`config.mk`:
```
export PLATFORM = asap7
export DESIGN_NAME = multdiv_seq
export DESIGN_NICKNAME = d
export VERILOG_FILES = /design/src/rtl/multdiv_seq.sv
export SDC_FILE = /design/constraint.sdc
export NUM_CORES = 1
export LEC_CHECK = 0
export ABC_AREA = 0
export BUFFER_PORTS_ARGS = -buffer_cell BUFx2_ASAP7_75t_R
export CORE_UTILIZATION = 50
export CORNER = WC
export DETAILED_ROUTE_END_ITERATION = 10
export GPL_ROUTABILITY_DRIVEN = 1
export GPL_TIMING_DRIVEN = 1
export PLACE_DENSITY = 0.73
export SYNTH_ARGS = -nofsm -noshare
export SYNTH_HDL_FRONTEND = slang
export SYNTH_SLANG_ARGS = --single-unit
```
`constraint.sdc`:
```
# times in ps, capacitances in fF
create_clock -name clock -period 3020 [get_ports clock]
set_clock_uncertainty 10 [all_clocks]
set_input_delay 151 -clock clock [delete_from_list [all_inputs] [get_ports clock]]
set_output_delay 151 -clock clock [all_outputs]
set_load 10 [all_outputs]
```
`src/rtl/multdiv_seq.sv`:
```
// multdiv_seq: iterative signed multiply/divide unit.
// Multiply is shift-add on magnitudes with a sign fix-up at the end.
// Divide is restoring division on magnitudes, one quotient bit per edge.
// Optional build macro MULTDIV_BOOTH4_EN: the multiply uses radix-4 modified
// Booth recoding on the signed operands instead (WIDTH/2 iterations).
// Results and exceptions are the same in both builds.
module multdiv_seq #(
  parameter int WIDTH = 32,
  parameter int CNT_W = 6
) (
  input  logic             clock,
  input  logic             reset,
  input  logic [WIDTH-1:0] data_operandA,
  input  logic [WIDTH-1:0] data_operandB,
  input  logic             ctrl_MULT,
  input  logic             ctrl_DIV,
  output logic [WIDTH-1:0] data_result,
  output logic             data_exception,
  output logic             data_resultRDY,
  output logic             busy
);

`ifdef MULTDIV_BOOTH4_EN
  // Booth partial products reach +/-2M, so the upper half needs two guard bits.
  localparam int MUL_ITERS = WIDTH / 2;
  localparam int HW        = WIDTH + 2;
`else
  // The shift-add carry out of the upper half needs one guard bit.
  localparam int MUL_ITERS = WIDTH;
  localparam int HW        = WIDTH + 1;
`endif

  localparam logic [CNT_W-1:0] MUL_LAST = CNT_W'(MUL_ITERS - 1);
  localparam logic [CNT_W-1:0] DIV_LAST = CNT_W'(WIDTH - 1);

  typedef enum logic [1:0] {
    IDLE = 2'd0,
    MUL  = 2'd1,
    DIV  = 2'd2,
    DONE = 2'd3
  } state_t;

  state_t           state;
  state_t           state_nx;
  logic [CNT_W-1:0] count;

  // hi/lo together form the double-width accumulator: {P, multiplier} when
  // multiplying, {remainder, dividend/quotient} when dividing.
  logic [HW-1:0]      hi;
  logic [WIDTH-1:0]   lo;
  logic [WIDTH-1:0]   mcand;
  logic               neg;
  logic               is_div;

  logic [HW-1:0]      mul_hi_nx;
  logic [WIDTH-1:0]   mul_lo_nx;
  logic [HW-1:0]      div_hi_nx;
  logic [WIDTH-1:0]   div_lo_nx;
  logic [WIDTH:0]     rem_shift;
  logic [WIDTH+1:0]   rem_diff;
  logic [2*WIDTH-1:0] prod;
  logic [WIDTH:0]     prod_top;
  logic [WIDTH-1:0]   fin_result;
  logic               fin_exc;

`ifdef MULTDIV_BOOTH4_EN
  logic          qm1;
  logic          qm1_nx;
  logic [HW-1:0] m_ext;
  logic [HW-1:0] addend;
  logic [HW-1:0] booth_sum;
`else
  logic [WIDTH:0] add_sum;
`endif

  function automatic logic [WIDTH-1:0] magnitude(input logic [WIDTH-1:0] v);
    return v[WIDTH-1] ? -v : v;
  endfunction

  // State register; an async reset drops any operation in flight.
  always_ff @(posedge clock or posedge reset) begin
    if (reset) state <= IDLE;
    else       state <= state_nx;
  end

  // Next state: a start pulse always wins and restarts, MULT over DIV.
  always_comb begin
    state_nx = state;
    case (state)
      IDLE:    state_nx = IDLE;
      MUL:     if (count == MUL_LAST) state_nx = DONE;
      DIV:     if (count == DIV_LAST) state_nx = DONE;
      DONE:    state_nx = IDLE;
      default: state_nx = IDLE;
    endcase
    if (ctrl_MULT)     state_nx = MUL;
    else if (ctrl_DIV) state_nx = DIV;
  end

  // One multiply step, one restoring-divide step, and the final fix-up.
  always_comb begin
`ifdef MULTDIV_BOOTH4_EN
    m_ext = {{2{mcand[WIDTH-1]}}, mcand};
    case ({lo[1:0], qm1})
      3'b001, 3'b010: addend = m_ext;
      3'b011:         addend = m_ext << 1;
      3'b100:         addend = -(m_ext << 1);
      3'b101, 3'b110: addend = -m_ext;
      default:        addend = '0;
    endcase
    booth_sum = hi + addend;
    mul_hi_nx = {{2{booth_sum[HW-1]}}, booth_sum[HW-1:2]};
    mul_lo_nx = {booth_sum[1:0], lo[WIDTH-1:2]};
    qm1_nx    = lo[1];
    prod      = {hi[WIDTH-1:0], lo};
`else
    add_sum   = hi + (lo[0] ? {1'b0, mcand} : '0);
    mul_hi_nx = {1'b0, add_sum[WIDTH:1]};
    mul_lo_nx = {add_sum[0], lo[WIDTH-1:1]};
    prod      = neg ? -{hi[WIDTH-1:0], lo} : {hi[WIDTH-1:0], lo};
`endif

    rem_shift = {hi[WIDTH-1:0], lo[WIDTH-1]};
    rem_diff  = {1'b0, rem_shift} - {2'b00, mcand};
    if (rem_diff[WIDTH+1]) div_hi_nx = HW'(rem_shift);
    else                   div_hi_nx = HW'(rem_diff[WIDTH:0]);
    div_lo_nx = {lo[WIDTH-2:0], ~rem_diff[WIDTH+1]};

    // Product overflows when the top WIDTH+1 bits are not a pure sign extension.
    prod_top = prod[2*WIDTH-1:WIDTH-1];
    if (is_div) begin
      if (mcand == '0) begin
        fin_result = '0;
        fin_exc    = 1'b1;
      end else begin
        // A positive quotient of magnitude 2^(WIDTH-1) only comes from MIN / -1.
        fin_result = neg ? -lo : lo;
        fin_exc    = ~neg & lo[WIDTH-1];
      end
    end else begin
      fin_result = prod[WIDTH-1:0];
      fin_exc    = (prod_top != '0) && (prod_top != '1);
    end
  end

  // Operand latch on start, then one iteration per edge while busy.
  always_ff @(posedge clock or posedge reset) begin
    if (reset) begin
      count  <= '0;
      hi     <= '0;
      lo     <= '0;
      mcand  <= '0;
      neg    <= 1'b0;
      is_div <= 1'b0;
`ifdef MULTDIV_BOOTH4_EN
      qm1    <= 1'b0;
`endif
    end else if (ctrl_MULT) begin
      count  <= '0;
      hi     <= '0;
      is_div <= 1'b0;
`ifdef MULTDIV_BOOTH4_EN
      lo     <= data_operandB;
      mcand  <= data_operandA;
      neg    <= 1'b0;
      qm1    <= 1'b0;
`else
      lo     <= magnitude(data_operandB);
      mcand  <= magnitude(data_operandA);
      neg    <= data_operandA[WIDTH-1] ^ data_operandB[WIDTH-1];
`endif
    end else if (ctrl_DIV) begin
      count  <= '0;
      hi     <= '0;
      is_div <= 1'b1;
      lo     <= magnitude(data_operandA);
      mcand  <= magnitude(data_operandB);
      neg    <= data_operandA[WIDTH-1] ^ data_operandB[WIDTH-1];
    end else if (state == MUL) begin
      count  <= count + CNT_W'(1);
      hi     <= mul_hi_nx;
      lo     <= mul_lo_nx;
`ifdef MULTDIV_BOOTH4_EN
      qm1    <= qm1_nx;
`endif
    end else if (state == DIV) begin
      count  <= count + CNT_W'(1);
      hi     <= div_hi_nx;
      lo     <= div_lo_nx;
    end
  end

  // Publish the result with a one-cycle ready pulse unless a restart arrives.
  always_ff @(posedge clock or posedge reset) begin
    if (reset) begin
      data_result    <= '0;
      data_exception <= 1'b0;
      data_resultRDY <= 1'b0;
    end else begin
      data_resultRDY <= 1'b0;
      if (state == DONE && !ctrl_MULT && !ctrl_DIV) begin
        data_result    <= fin_result;
        data_exception <= fin_exc;
        data_resultRDY <= 1'b1;
      end
    end
  end

  assign busy = (state != IDLE);

endmodule

```
**Yosys cells after proc, flatten, opt, wreduce, memory -nomap -nowiden**

Cells that the tools add are included.
W data, S select, Z words.

- Bits in read-only memories: 0
- Memories: 0
- Word-level logic and storage cells: 73
- Latch bits: 0
- RAM bits: 0
- Bits in registers: 141

- Eq/ne operators: 6
- $mul: 0
- Add/sub/neg operators: 7
- Magnitude comparators: 0
- Divide/modulo/power cells: 0
- Multiplexer cells: 33
- Bitwise operators: 4
- Shifts and indexed selects: 0
- Reductions and logical operators: 13

Operator list:

| cell | count |
|---|---|
| $mux W32 | 12 |
| $mux W33 | 5 |
| $neg A32 Y32 | 3 |
| $mux W64 | 1 |
| $neg A64 Y64 | 1 |
| $sub A33 B32 Y34 | 1 |
| $add A33 B32 Y33 | 1 |
| $ne A33 B33 Y1 const B | 1 |
| $reduce_bool A33 Y1 | 1 |
| $logic_not A32 Y1 | 1 |
| $mux W6 | 4 |
| $mux W1 | 7 |
| $add A6 B1 Y6 const B | 1 |
| $eq A6 B5 Y1 const B | 1 |
| $mux W2 | 3 |
| $eq A2 B2 Y1 const B | 2 |
| $ne A4 B1 Y1 const B | 1 |
| $pmux W2 S2 | 1 |
| $reduce_bool A2 Y1 | 2 |
| $reduce_bool A4 Y1 | 1 |
| $reduce_or A2 Y1 | 2 |
| $logic_and A1 B1 Y1 | 3 |
| $eq A2 B1 Y1 const B | 1 |
| $logic_not A1 Y1 | 2 |
| other kinds (4) | 5 |

**Logic depth before layout (Yosys ltp)**

Gate-level depths: netlist (run 1).

- Word-level depth: 6
- Mapped depth: 18
- Gate-level depth less buffers: 13

**Least setup slack after synthesis (run 1)**

OpenSTA, ideal clock, no wires.

- Kind: flip-flop to flip-flop
- Start point: reg lo[0]
- End point: reg hi[31]
- Stages on the path, launching flop included: 19
- Arrival time: 989.5 ps
- Path slack: 2009.4 ps
- Clock period less this slack: 1010.6 ps
- Library setup time: 11.2 ps
- Data required time: 2998.8 ps
- Buffers on the path: 6
- Path through: DFFASRHQNx1 BUFx2 BUFx2 BUFx2 BUFx2 BUFx2 OR2x2 FAx1 AO21x1 AO32x1 AO32x1 AO222x2 AO22x1 AOI21x1 OA211x2 XNOR2x2 OA21x2 AO32x1 BUFx2

- Longest elaborated chain between the ends: 5

Ends and longest elaborated chain:

| element | RTL line | source |
|---|---|---|
| from (decl) | 50 | `logic [WIDTH-1:0] lo;` |
| from (signal assigned) | 168 | `lo <= magnitude(data_operandB);` |
| from (signal assigned) | 176 | `lo <= magnitude(data_operandA);` |
| from (signal assigned) | 182 | `lo <= mul_lo_nx;` |
| $mux W32 | 117 | `add_sum = hi + (lo[0] ? {1'b0, mcand} : '0);` |
| $add A33 B32 Y33 | 117 |  |
| $mux W33 | 179 | `end else if (state == MUL) begin` |
| $mux W33 | 172 | `end else if (ctrl_DIV) begin` |
| $mux W33 | 158 | `end else if (ctrl_MULT) begin` |
| to (signal assigned) | 181 | `hi <= mul_hi_nx;` |
| to (signal assigned) | 188 | `hi <= div_hi_nx;` |
| to (decl) | 49 | `logic [HW-1:0] hi;` |

No other way between the ends.
A chain may end at the register's enable or synchronous reset.

**Final worst setup path (run 1)**

Same ends and word-level chain as after synthesis.

==> summary.txt, run 1 <==
Run status
  • Status: completed

Logic synthesis
  • Ranking of synthesized cells by area: DFFASRHQNx1 22%, XNOR2x2 14%, AO21x1 6.7%, BUFx2 5.4%, AND2x2 4.9%
  • Mean area per synthesized cell: 0.124 um^2
  • Async SR Flop Fraction: 100%
  • Most common cell in the netlist: XNOR2x2
  • Mapped Cells: 1920
  • Syn Std Cell Area: 238 um^2
  • Top post-synthesis cells by count: 215 x XNOR2x2, 183 x AO21x1, 175 x BUFx2, 141 x DFFASRHQNx1, 137 x INVx1
  • Synth Flop Type: DFFASRHQNx1
  • Synth area leader: DFFASRHQNx1
  • Synthesized flop and latch total: 141
  • Yosys cell types: 44
  • Synth warnings: 1
  • Post-synth top area share: 22.4%
  • Sequential fraction of the synthesis area: 22.4%

Power and ir drop
  • LEAKAGE: 2720 nW
  • Max rail drop VDD: 445 uV
  • Pwr Density: 823 nW/um^2

Detailed routing
  • Drt initial violations: 479
  • DR WL/cell: 2.96 um
  • Vias per inst: 8.94
  • Routed Antenna Nets: 0
  • Routed wire length: 6520 um
  • Via count: 19700
  • DRT Pass-1 Iters: 5
  • Residual DRC count: 0

Clock network
  • CTS tree: done
  • Longest Clk Path Bufs: 2
  • TritonCTS Sinks: 141
  • CTS buffer count: 17
  • Root buffer cell: BUFx8
  • CTS H-tree depth: 4
  • CTS resizes: 0
  • Post-CTS setup buffer count: 0
  • Clock slew seen by the registers of the worst setup and hold paths: 20 ps
  • Clk Latency, worst-skew pair: 122 ps
  • Cts-stage hold buffer count: 0

Placed design
  • Buffers on Ports: 102
  • DP Worst Slack: 2035 ps
  • Placer congestion estimate: 0.666
  • Post-DP HPWL: 4900 um
  • DP Area: 246 um^2

Timing
  • Worst-Margin Slew: 252 ps
  • F_max: 1080 MHz
  • RSZ-0062 raised after global routing: no
  • Final Setup Violations: 0
  • Final WS setup: 2096 ps
  • Slew headroom: 21.2%
  • Tmin final: 924 ps
  • Final Max Slew Viols: 0
  • Final Hold Fails: 0
  • Tcrit/Tclk final: 30.6%
  • Setup TNS: 0 ps

Run
  • Maxcap violations: 0

Floorplanning
  • Die area: 568 um^2
  • Initial Util: 50.7%
  • Die Wd: 23.8 um
  • Site Rows: 80
  • CORE AREA: 470 um^2
  • Chip height: 23.8 um
  • Ports: 103

Finish
  • Final core occ: 53.9%
  • N_diodes: 0
  • Final Instance Area: 253 um^2
  • Area Growth Syn to Fin: 6.35%
  • Share of layout cells above drive strength 1: 38.3%
  • FILL cells: 2419
  • Nets@finish: 2099

GRT
  • Remaining global-route overflow: 0
  • First-pass GRT wire length: 9650 um
  • Tot GR Track Use: 13.6%
  • Largest net degree at the start of global routing: 58
  • Number of global-route vias before repair: 17200

Worst setup path
  • Setup slack, reg-to-reg: 2096 ps
  • WP data required: 3115 ps
  • Cells on worst reg2reg path: 13
  • Crit Path Class: flop to flop
  • Slowest cell on the critical path: BUFx2
  • Worst Path Max Fanout: 56
  • FF-to-FF End: hi[31]
  • Top cell by count, worst path: AO32x1
  • Startpoint Class: flop
  • Worst Setup End Kind: flop
  • Worst r2r src: lo[0]
  • Slowest stage delay, CP: 91 ps
  • CP cell instances: BUFx5, INVx1, BUFx2, AO21x1, AO32x1, AO32x1, AO222x2, AO22x1, AOI21x1, OA211x2, XNOR2x2, OA21x2, AO32x1
  • Crit path DAT: 1019 ps

Worst hold path
  • Worst hold path class: input port to asynchronous set/reset pin
-- sequential cells by signal (all words and copies together), names as in the netlist --
| signal | flops |
|---|---|
| is_div | 1 |
| hi | 33 |
| lo | 32 |
| data_result | 32 |
| state | 2 |
| data_exception | 1 |
| count | 6 |
| neg | 1 |
| data_resultRDY | 1 |
| mcand | 32 |
-- worst max-delay path: cells and delay by family (launching register included) --
family,cells,cell delay [ps]
AO/OA/AOI/OAI,9,504
buffers and inverters,3,209
flip-flops,1,89
XOR/XNOR,1,54
-- layer usage --
metal,GRT usage [%],wire [um],up-vias
M2,30.6,2150,10900
M5,3.06,176,8
M3,28.5,3300,1787
M7,0,0,-
M4,4.02,895,184
M1,-,-,6822
M6,0,2,0
-- cell families (layout without fill, tap and decap cells) --
kind of cell	Yosys count	after routing	share of synthesized area, %
xor gates and xnor gates	246	246	16.6
AOI/OAI and AO/OA	551	551	26.6
and+or+nand+nor	623	623	24.0
other	1	141	0.0184
adders and majority gates	45	45	2.54
buffers and inverters	313	295	7.91
DFF	141	141	22.4
-- layout make-up --
type	instances	area [um^2]	area share [%]
Inverter	137	6.08	2.40
Tap cell	160	4.67	1.84
Sequential cell	141	53.5	21.1
Clock inverter	15	2.39	0.944
Multi-Input combinational cell	1465	166	65.5
Tie cell	141	6.17	2.43
Timing Repair Buffer	126	9.39	3.71
Clock buffer	17	5.31	2.10
-- per-stage QoR --
step,hold WS [ps],total power [W],instances
finish,67.1,0.000208,2202
global placement,72.0,0.000151,2170
global route,64.6,0.000213,2202
CTS,65.7,0.000207,2202
floorplan,69.4,0.000137,2060
detailed placement,72.7,0.000151,2170
-- worst max-delay path by stage --
| stage | from | to | slack (ps) | cells after the start |
|---|---|---|---|---|
| after floorplan | lo[0] | hi[31] | 2009 | 18 |
| after global placement | data_operandA[3] | lo[31] | 2039 | 11 |
| after detailed placement | data_operandA[3] | lo[31] | 2035 | 11 |
| after CTS | lo[0] | hi[31] | 2115 | 13 |
| after global routing | lo[0] | hi[31] | 2083 | 13 |
| final | lo[0] | hi[31] | 2096 | 13 |
-- where the power goes --
part | leakage [nW] | internal, W | switching, W
Combinational | 2260 | 0.0000424 | 0.0000512
Clock | 144 | 0.0000323 | 0.0000235
Sequential | 319 | 0.0000431 | 0.0000131
Total | 2720 | 0.000118 | 0.0000878
-- cells in the final DEF (no fill, tap or decap), types with 6 or more instances in the layout --
| master | instances |
|---|---|
| BUFx16f | 16 |
| OR5x1 | 10 |
| OA211x2 | 61 |
| NOR2x1 | 69 |
| AO31x2 | 7 |
| XNOR2x2 | 215 |
| AO221x1 | 31 |
| MAJx2 | 43 |
| AOI22x1 | 14 |
| OR2x2 | 38 |
| AND5x1 | 21 |
| OR4x1 | 13 |
| AND2x2 | 133 |
| OAI22x1 | 34 |
| OR3x1 | 65 |
| OA21x2 | 66 |
| AOI21x1 | 35 |
| AO222x2 | 6 |
| NAND2x1 | 123 |
| BUFx2 | 118 |
| AND4x1 | 49 |
| AO21x1 | 182 |
| AO32x1 | 30 |
| AO22x1 | 19 |
| DFFASRHQNx1 | 141 |
| OAI21x1 | 44 |
| TIEHIx1 | 141 |
| XOR2x2 | 30 |
| AND3x1 | 88 |
| INVx1 | 133 |
Power figures use the tool's default switching activity.
==> inputs of run 2 (changes only) <==
==> constraint.sdc (replaced) <==
# times in ps, capacitances in fF
create_clock -name clock -period 945 [get_ports clock]
set_clock_uncertainty 10 [all_clocks]
set_input_delay 47.25 -clock clock [delete_from_list [all_inputs] [get_ports clock]]
set_output_delay 47.25 -clock clock [all_outputs]
set_load 10 [all_outputs]
==> run 2 against run 1 <==
Against the previous run:
- cell area is 3.4% higher
- critical endpoint is now data_exception
- count of clock-buffer cells in the layout stayed put
- total power grew to 3.2 times the previous value
- final cell count grew 5.5%
- critical path type unchanged
- core utilization is 1.8 points higher
- die area unchanged
- worst setup slack got worse by 2000 ps
- global-route usage grew 0.28 points
- sequential share of layout area down 0.69 points
- flip-flop and latch count unchanged
==> summary.txt, run 2 (synthesized netlist as in run 1, its figures left out) <==
Worst hold path
  • Worst hold path class: input port to asynchronous set/reset pin (unchanged)

Worst setup path
  • Slowest stage delay, CP: 153 ps (was 91 ps)
  • Worst Setup End Kind: flop (unchanged)
  • Worst Path Max Fanout: 10 (was 56)
  • Slowest cell on the critical path: DFFASRHQNx1 (was BUFx2)
  • CP delay by family, top: simple AND/OR/NAND/NOR gates (was compound AO/OA/AOI/OAI gates)
  • Crit path DAT: 963 ps (was 1019 ps)
  • Crit Path Class: flop to flop (unchanged)
  • Startpoint Class: flop (unchanged)
  • CP cell instances: AND4x1, AND3x1, AND5x1, AND3x1, OR2x2, XNOR2x2, OR5x1, OR5x1, OR5x1, OR4x1, OA222x2 (was BUFx5, INVx1, BUFx2, AO21x1, AO32x1, AO32x1, AO222x2, AO22x1, AOI21x1, OA211x2, XNOR2x2, OA21x2, AO32x1)
  • Buffers and inverters on the worst path: 0 (was 3)
  • Top cell by count, worst path: OR5x1 (was AO32x1)
  • WP data required: 1037 ps (was 3115 ps)

Clock network
  • Root buffer cell: BUFx8 (unchanged)
  • Clock slew seen by the registers of the worst setup and hold paths: 20 ps (about the same)
  • CTS resizes: 0 (unchanged)
  • CTS buffer count: 17 (unchanged)
  • CTS H-tree depth: 4 (unchanged)
  • CTS tree: done (unchanged)
  • Longest Clk Path Bufs: 2 (unchanged)
  • Post-CTS setup buffer count: 0 (unchanged)
  • Clk Latency, worst-skew pair: 127 ps (was 122 ps)
  • TritonCTS Sinks: 141 (unchanged)
  • Cts-stage hold buffer count: 71 (was 0)

Detailed routing
  • Residual DRC count: 0 (unchanged)
  • Vias per inst: 8.64 (was 8.94)
  • Routed wire length: 6630 um (was 6520 um)
  • Routed Antenna Nets: 0 (unchanged)
  • Via count: 20100 (was 19700)
  • Drt initial violations: 562 (was 479)
  • DRT Pass-1 Iters: 6 (was 5)
  • DR WL/cell: 2.85 um (was 2.96 um)

GRT
  • Remaining global-route overflow: 0 (unchanged)
  • First-pass GRT wire length: 9820 um (was 9650 um)
  • Tot GR Track Use: 13.9% (was 13.6%)
  • Largest net degree at the start of global routing: 67 (was 58)
  • Number of global-route vias before repair: 17400 (was 17200)

Finish
  • N_diodes: 0 (unchanged)
  • Most common cell after layout, fill and taps aside: BUFx2 (was XNOR2x2)
  • Share of layout cells above drive strength 1: 41.7% (was 38.3%)
  • Area Growth Syn to Fin: 9.92% (was 6.35%)
  • FILL cells: 2359 (was 2419)
  • Most flops, register: hi (unchanged)
  • Most frequent cells in the layout: 238 x BUFx2, 215 x XNOR2x2, 182 x AO21x1, 141 x DFFASRHQNx1, 141 x TIEHIx1 (was 215 x XNOR2x2, 182 x AO21x1, 141 x DFFASRHQNx1, 141 x TIEHIx1)
  • Max reg flops: 33 (unchanged)
  • Nets@finish: 2220 (was 2099)

Power and ir drop
  • Int Pwr: 0.000383 W (was 0.000118 W)
  • Net Sw Frac: 42.4% (was 42.1%)
  • Pwr Density: 2560 nW/um^2 (was 823 nW/um^2)
  • LEAKAGE: 2860 nW (was 2720 nW)
  • Share of total power in combinational logic: 47.5% (was 46.0%)
  • Switching power: 0.000284 W (was 0.0000878 W)
  • Clock network power share: 26.7% (was 26.9%)
  • Max rail drop VDD: 1180 uV (was 445 uV)
  • Seq pwr share: 25.8% (was 27.1%)

Floorplanning
  • Chip height: 23.8 um (unchanged)
  • Initial Util: 50.7% (unchanged)
  • Ports: 103 (unchanged)
  • Die Wd: 23.8 um (unchanged)
  • Die area: 568 um^2 (unchanged)
  • Site Rows: 80 (unchanged)
  • CORE AREA: 470 um^2 (unchanged)

Timing
  • Final Hold Fails: 0 (unchanged)
  • Final Max Slew Viols: 0 (unchanged)
  • RSZ-0062 raised after global routing: no (unchanged)
  • Setup TNS: 0 ps (unchanged)
  • Final Setup Violations: 0 (unchanged)
  • Tcrit/Tclk final: 92.3% (was 30.6%)
  • Smallest hold slack: 0.879 ps (was 67.1 ps)
  • Slew headroom: 10.5% (was 21.2%)
  • Tmin final: 872 ps (was 924 ps)
  • Worst-Margin Slew: 287 ps (was 252 ps)
  • F_max: 1150 MHz (was 1080 MHz)

Placed design
  • Buffers on Ports: 102 (unchanged)
  • Placer congestion estimate: 0.654 (was 0.666)
  • Post-DP HPWL: 5080 um (was 4900 um)

Run status
  • Status: completed (unchanged)

Run
  • Maxcap violations: 0 (unchanged)
-- run 2: cell type report --
cell class | count | area (um^2) | share of cell area, %
well taps | 160 | 4.67 | 1.78
repair buffers | 247 | 18.3 | 6.97
inverters | 137 | 6.08 | 2.32
clock buffers | 17 | 5.31 | 2.03
flip-flops and latches | 141 | 53.5 | 20.4
multi-input cells | 1465 | 166 | 63.4
tie cells | 141 | 6.17 | 2.36
clock inverters | 15 | 2.03 | 0.774
-- run 2: power by group through the flow --
stage                     combinational [W]  sequential (W)  clock, W
after detailed placement           0.000309        0.000174         0
after CTS                          0.000315        0.000172  0.000179
after floorplan                    0.000276        0.000156         0
after global placement             0.000307        0.000173         0
final                              0.000319        0.000173  0.000179
after global routing               0.000328        0.000174  0.000185
-- run 2: worst paths after layout --
| kind | cells after the start | endpoint | slack, ps | start |
|---|---|---|---|---|
| worst max-delay path | 11 | data_exception | 73 | lo[31] |
| worst min-delay path | 4 | count[3] | 0.9 | reset |
| worst max register to register | 11 | data_exception | 73 | lo[31] |
| worst min register to register | 1 | data_result[4] | 73 | data_result[4] |
| max in group asynchronous | 5 | hi[27] | 677 | reset |
| min in group clock | 4 | lo[11] | 3 | data_operandB[11] |
-- run 2: tightest hold or removal path: cells and delay by family --
family | cells | cell delay, ps
buf+inv | 4 | 133
-- run 2: routing by layer --
layer	routed length [um]	global-route usage [%]	up-vias
M1	-	-	7064
M2	2160	31.4	11000
M3	3380	29.3	1884
M4	890	3.44	171
M5	193	3.26	4
M6	0	0	0
M7	0	0	-
-- run 2: metrics by stage --
stage	utilization [%]	total power [W]	instance area, um^2	setup WS [ps]	std cells
2_1_floorplan	-	0.000432	244	2.98	2060
3_3_place_gp	53.0	0.000480	249	68.1	2216
3_5_place_dp	53.0	0.000482	249	66.5	2216
4_1_cts	55.6	0.000666	262	87.8	2319
5_1_grt	55.7	0.000687	262	66.1	2323
6_report	55.7	0.000670	262	73.2	2323
==> inputs of run 3 (changes only) <==
--- a/config.mk
+++ b/config.mk
@@ -6,7 +6,7 @@
 export NUM_CORES = 1
 export LEC_CHECK = 0
 export ABC_AREA = 0
-export BUFFER_PORTS_ARGS = -buffer_cell BUFx2_ASAP7_75t_R
+export BUFFER_PORTS_ARGS = -buffer_cell BUFx4_ASAP7_75t_R
 export CORE_UTILIZATION = 50
 export CORNER = WC
 export DETAILED_ROUTE_END_ITERATION = 10
==> run 3 against run 2 <==
Against the previous run:
- the flow now finishes with violations (hold timing)
- sequential share of layout area decreased by 0.17 points
- final cell count decreased by 1.2%
- die area unchanged
- clock power increased by 4%
- count of clock-buffer cells in the layout unchanged
- worst setup slack improved by 8.0 ps
- total power increased by 2.0%
- critical path type unchanged
==> summary.txt, run 3 (synthesized netlist as in run 1, its figures left out) <==
Run status
  • Status: complete, but fails checks (was completed)
  • Failing checks: hold timing

Placed design
  • Buffers on Ports: 102 (unchanged)
  • Placer congestion estimate: 0.681 (was 0.654)
  • Post-DP HPWL: 5120 um (was 5080 um)

Detailed routing
  • Routed length on M3: 3380 um (about the same)
  • M4 wire len: 902 um (was 890 um)
  • DR WL/cell: 2.91 um (was 2.85 um)
  • Vias per inst: 8.76 (was 8.64)
  • DRT Pass-1 Iters: 4 (was 6)
  • Drt initial violations: 527 (was 562)
  • Via count: 20100 (about the same)
  • Routed wire length: 6680 um (was 6630 um)
  • Routed Antenna Nets: 0 (unchanged)
  • Residual DRC count: 0 (unchanged)
  • M2 wire length: 2180 um (was 2160 um)

Worst setup path
  • CP cell instances: AND5x1, AND5x1, AND2x2, AND3x1, OR2x2, XNOR2x2, OR5x1, OR5x1, OR5x1, OR4x1, OA222x2 (was AND4x1, AND3x1, AND5x1, AND3x1, OR2x2, XNOR2x2, OR5x1, OR5x1, OR5x1, OR4x1, OA222x2)
  • Crit Path Class: flop to flop (unchanged)
  • Slowest stage delay, CP: 123 ps (was 153 ps)
  • Buffers and inverters on the worst path: 0 (unchanged)
  • WP data required: 1032 ps (was 1037 ps)
  • CP delay by family, top: simple AND/OR/NAND/NOR gates (unchanged)
  • Top cell by count, worst path: OR5x1 (unchanged)
  • Worst r2r src: lo[3] (was lo[31])
  • FF-to-FF End: data_exception (unchanged)
  • Cells on worst reg2reg path: 11 (unchanged)
  • Crit path DAT: 951 ps (was 963 ps)
  • Worst Path Max Fanout: 6 (was 10)
  • Worst Setup End Kind: flop (unchanged)
  • Slowest cell on the critical path: DFFASRHQNx1 (unchanged)
  • Setup slack, reg-to-reg: 81 ps (was 73 ps)
  • Startpoint Class: flop (unchanged)

Timing
  • Final Hold Fails: 2 (was 0)
  • Setup TNS: 0 ps (unchanged)
  • RSZ-0062 raised after global routing: no (unchanged)
  • Final Max Slew Viols: 0 (unchanged)
  • F_max: 1160 MHz (was 1150 MHz)
  • Slew headroom: 15.4% (was 10.5%)
  • Tmin final: 864 ps (was 872 ps)
  • Smallest hold slack: -1.38 ps (was 0.879 ps)
  • Final Setup Violations: 0 (unchanged)
  • Tcrit/Tclk final: 91.4% (was 92.3%)
  • Worst-Margin Slew: 271 ps (was 287 ps)

GRT
  • Number of global-route vias before repair: 17400 (about the same)
  • GR Layer Usage M4: 3.20% (was 3.44%)
  • GR peak layer: M2 (unchanged)
  • Tot GR Track Use: 14.0% (was 13.9%)
  • First-pass GRT wire length: 9870 um (was 9820 um)
  • Largest net degree at the start of global routing: 70 (was 67)
  • M2 usage in global routing: 31.8% (was 31.4%)
  • Remaining global-route overflow: 0 (unchanged)
  • M3 Use GR: 29.4% (was 29.3%)

Worst hold path
  • Hold path endpoint: lo[9]
  • Hold path start: data_operandB[9]
  • Hold Path Depth: 4
  • Worst hold path class: input port to flop (was input port to asynchronous set/reset pin)

Clock network
  • Clk Latency, worst-skew pair: 134 ps (was 127 ps)
  • TritonCTS Sinks: 141 (unchanged)
  • Root buffer cell: BUFx8 (unchanged)
  • CTS H-tree depth: 4 (unchanged)
  • Longest Clk Path Bufs: 2 (unchanged)
  • CTS tree: done (unchanged)
  • CTS buffer count: 17 (unchanged)
  • Clock slew seen by the registers of the worst setup and hold paths: 21 ps (was 20 ps)
  • CTS resizes: 0 (unchanged)

Finish
  • Max reg flops: 33 (unchanged)
  • Share of layout cells above drive strength 1: 41.0% (was 41.7%)
  • Nets@finish: 2193 (was 2220)
  • N_diodes: 0 (unchanged)
  • Most flops, register: hi (unchanged)
  • Area Growth Syn to Fin: 10.8% (was 9.92%)
  • Most frequent cells in the layout: 215 x XNOR2x2, 182 x AO21x1, 141 x DFFASRHQNx1, 141 x TIEHIx1 (was 238 x BUFx2, 215 x XNOR2x2, 182 x AO21x1, 141 x DFFASRHQNx1, 141 x TIEHIx1)
  • Most common cell after layout, fill and taps aside: XNOR2x2 (was BUFx2)
  • Final core occ: 56.2% (was 55.7%)

Power and ir drop
  • LEAKAGE: 2910 nW (was 2860 nW)
  • Final Power: 0.000683 W (was 0.000670 W)
  • Pwr Density: 2590 nW/um^2 (was 2560 nW/um^2)
  • Max rail drop VDD: 1410 uV (was 1180 uV)

Floorplanning
  • Initial Util: 50.7% (unchanged)
  • Site Rows: 80 (unchanged)
  • CORE AREA: 470 um^2 (unchanged)
  • Chip height: 23.8 um (unchanged)
  • Ports: 103 (unchanged)
  • Die Wd: 23.8 um (unchanged)
  • Die area: 568 um^2 (unchanged)

Run
  • Maxcap violations: 0 (unchanged)
## run 3: cell types whose count changed in the layout (fill, tap and decap cells not counted)
cell	change
BUFx2	-126
BUFx4	+102
BUFx3	-3
CKINVDCx6p67	+3
INVx4	-2
CKINVDCx5p33	+1
CKINVDCx8	+1
INVx3	-1
INVx5	-1
INVx8	-1
## run 3: area by class of cell
class	count	area (um^2)
timing repair buffer	220	19.2
tap	160	4.67
tie	141	6.17
multi-input combinational	1465	166
clock inverter	15	3.22
fill	2455	206
sequential	141	53.5
clock buffer	17	5.31
inverter	137	6.08
## run 3: how the worst max path moves through the flow
stage                                start             end  slack (ps)  cells past startpoint
after floorplan                      lo[0]          hi[31]           3                     18
after global placement    data_operandA[3]          lo[31]          58                     11
after detailed placement  data_operandA[3]          lo[31]          58                     11
after CTS                            lo[3]  data_exception         106                     11
after global routing                 lo[4]  data_exception          71                     11
final                                lo[3]  data_exception          81                     11
## run 3: worst min-delay path, delay by kind of cell
kind	cells	cell delay, ps
xor+xnor	1	43
compound gates	2	32
buf+inv	1	37
## run 3: repair_timing
action / in CTS / in global routing
hold buffers: 40 / 15
hold endpoints to repair: 82 / 15
setup buffers: 0 / 0
## run 3: where the power goes
group	total [W]	internal [W]	switching, W
logic	0.000323	0.000149	0.000172
registers	0.000175	0.000138	0.0000367
clock network	0.000186	0.000106	0.0000795
total	0.000683	0.000393	0.000288
## run 3: layer usage
layer | share of wire (%) | vias up
M7 | 0 | -
M6 | 0.045 | 0
M5 | 3.3 | 4
M4 | 13 | 182
M3 | 51 | 1830
M2 | 33 | 11100
M1 | - | 7011
## run 3: per-stage QoR
| stage | worst slack (ps) | cells | cell area [um^2] |
|---|---|---|---|
| after floorplan | 2.98 | 2060 | 244 |
| after global placement | 58.4 | 2209 | 251 |
| after detailed placement | 58.0 | 2209 | 251 |
| after CTS | 106 | 2281 | 263 |
| after global routing | 70.9 | 2296 | 264 |
| final | 81.2 | 2296 | 264 |
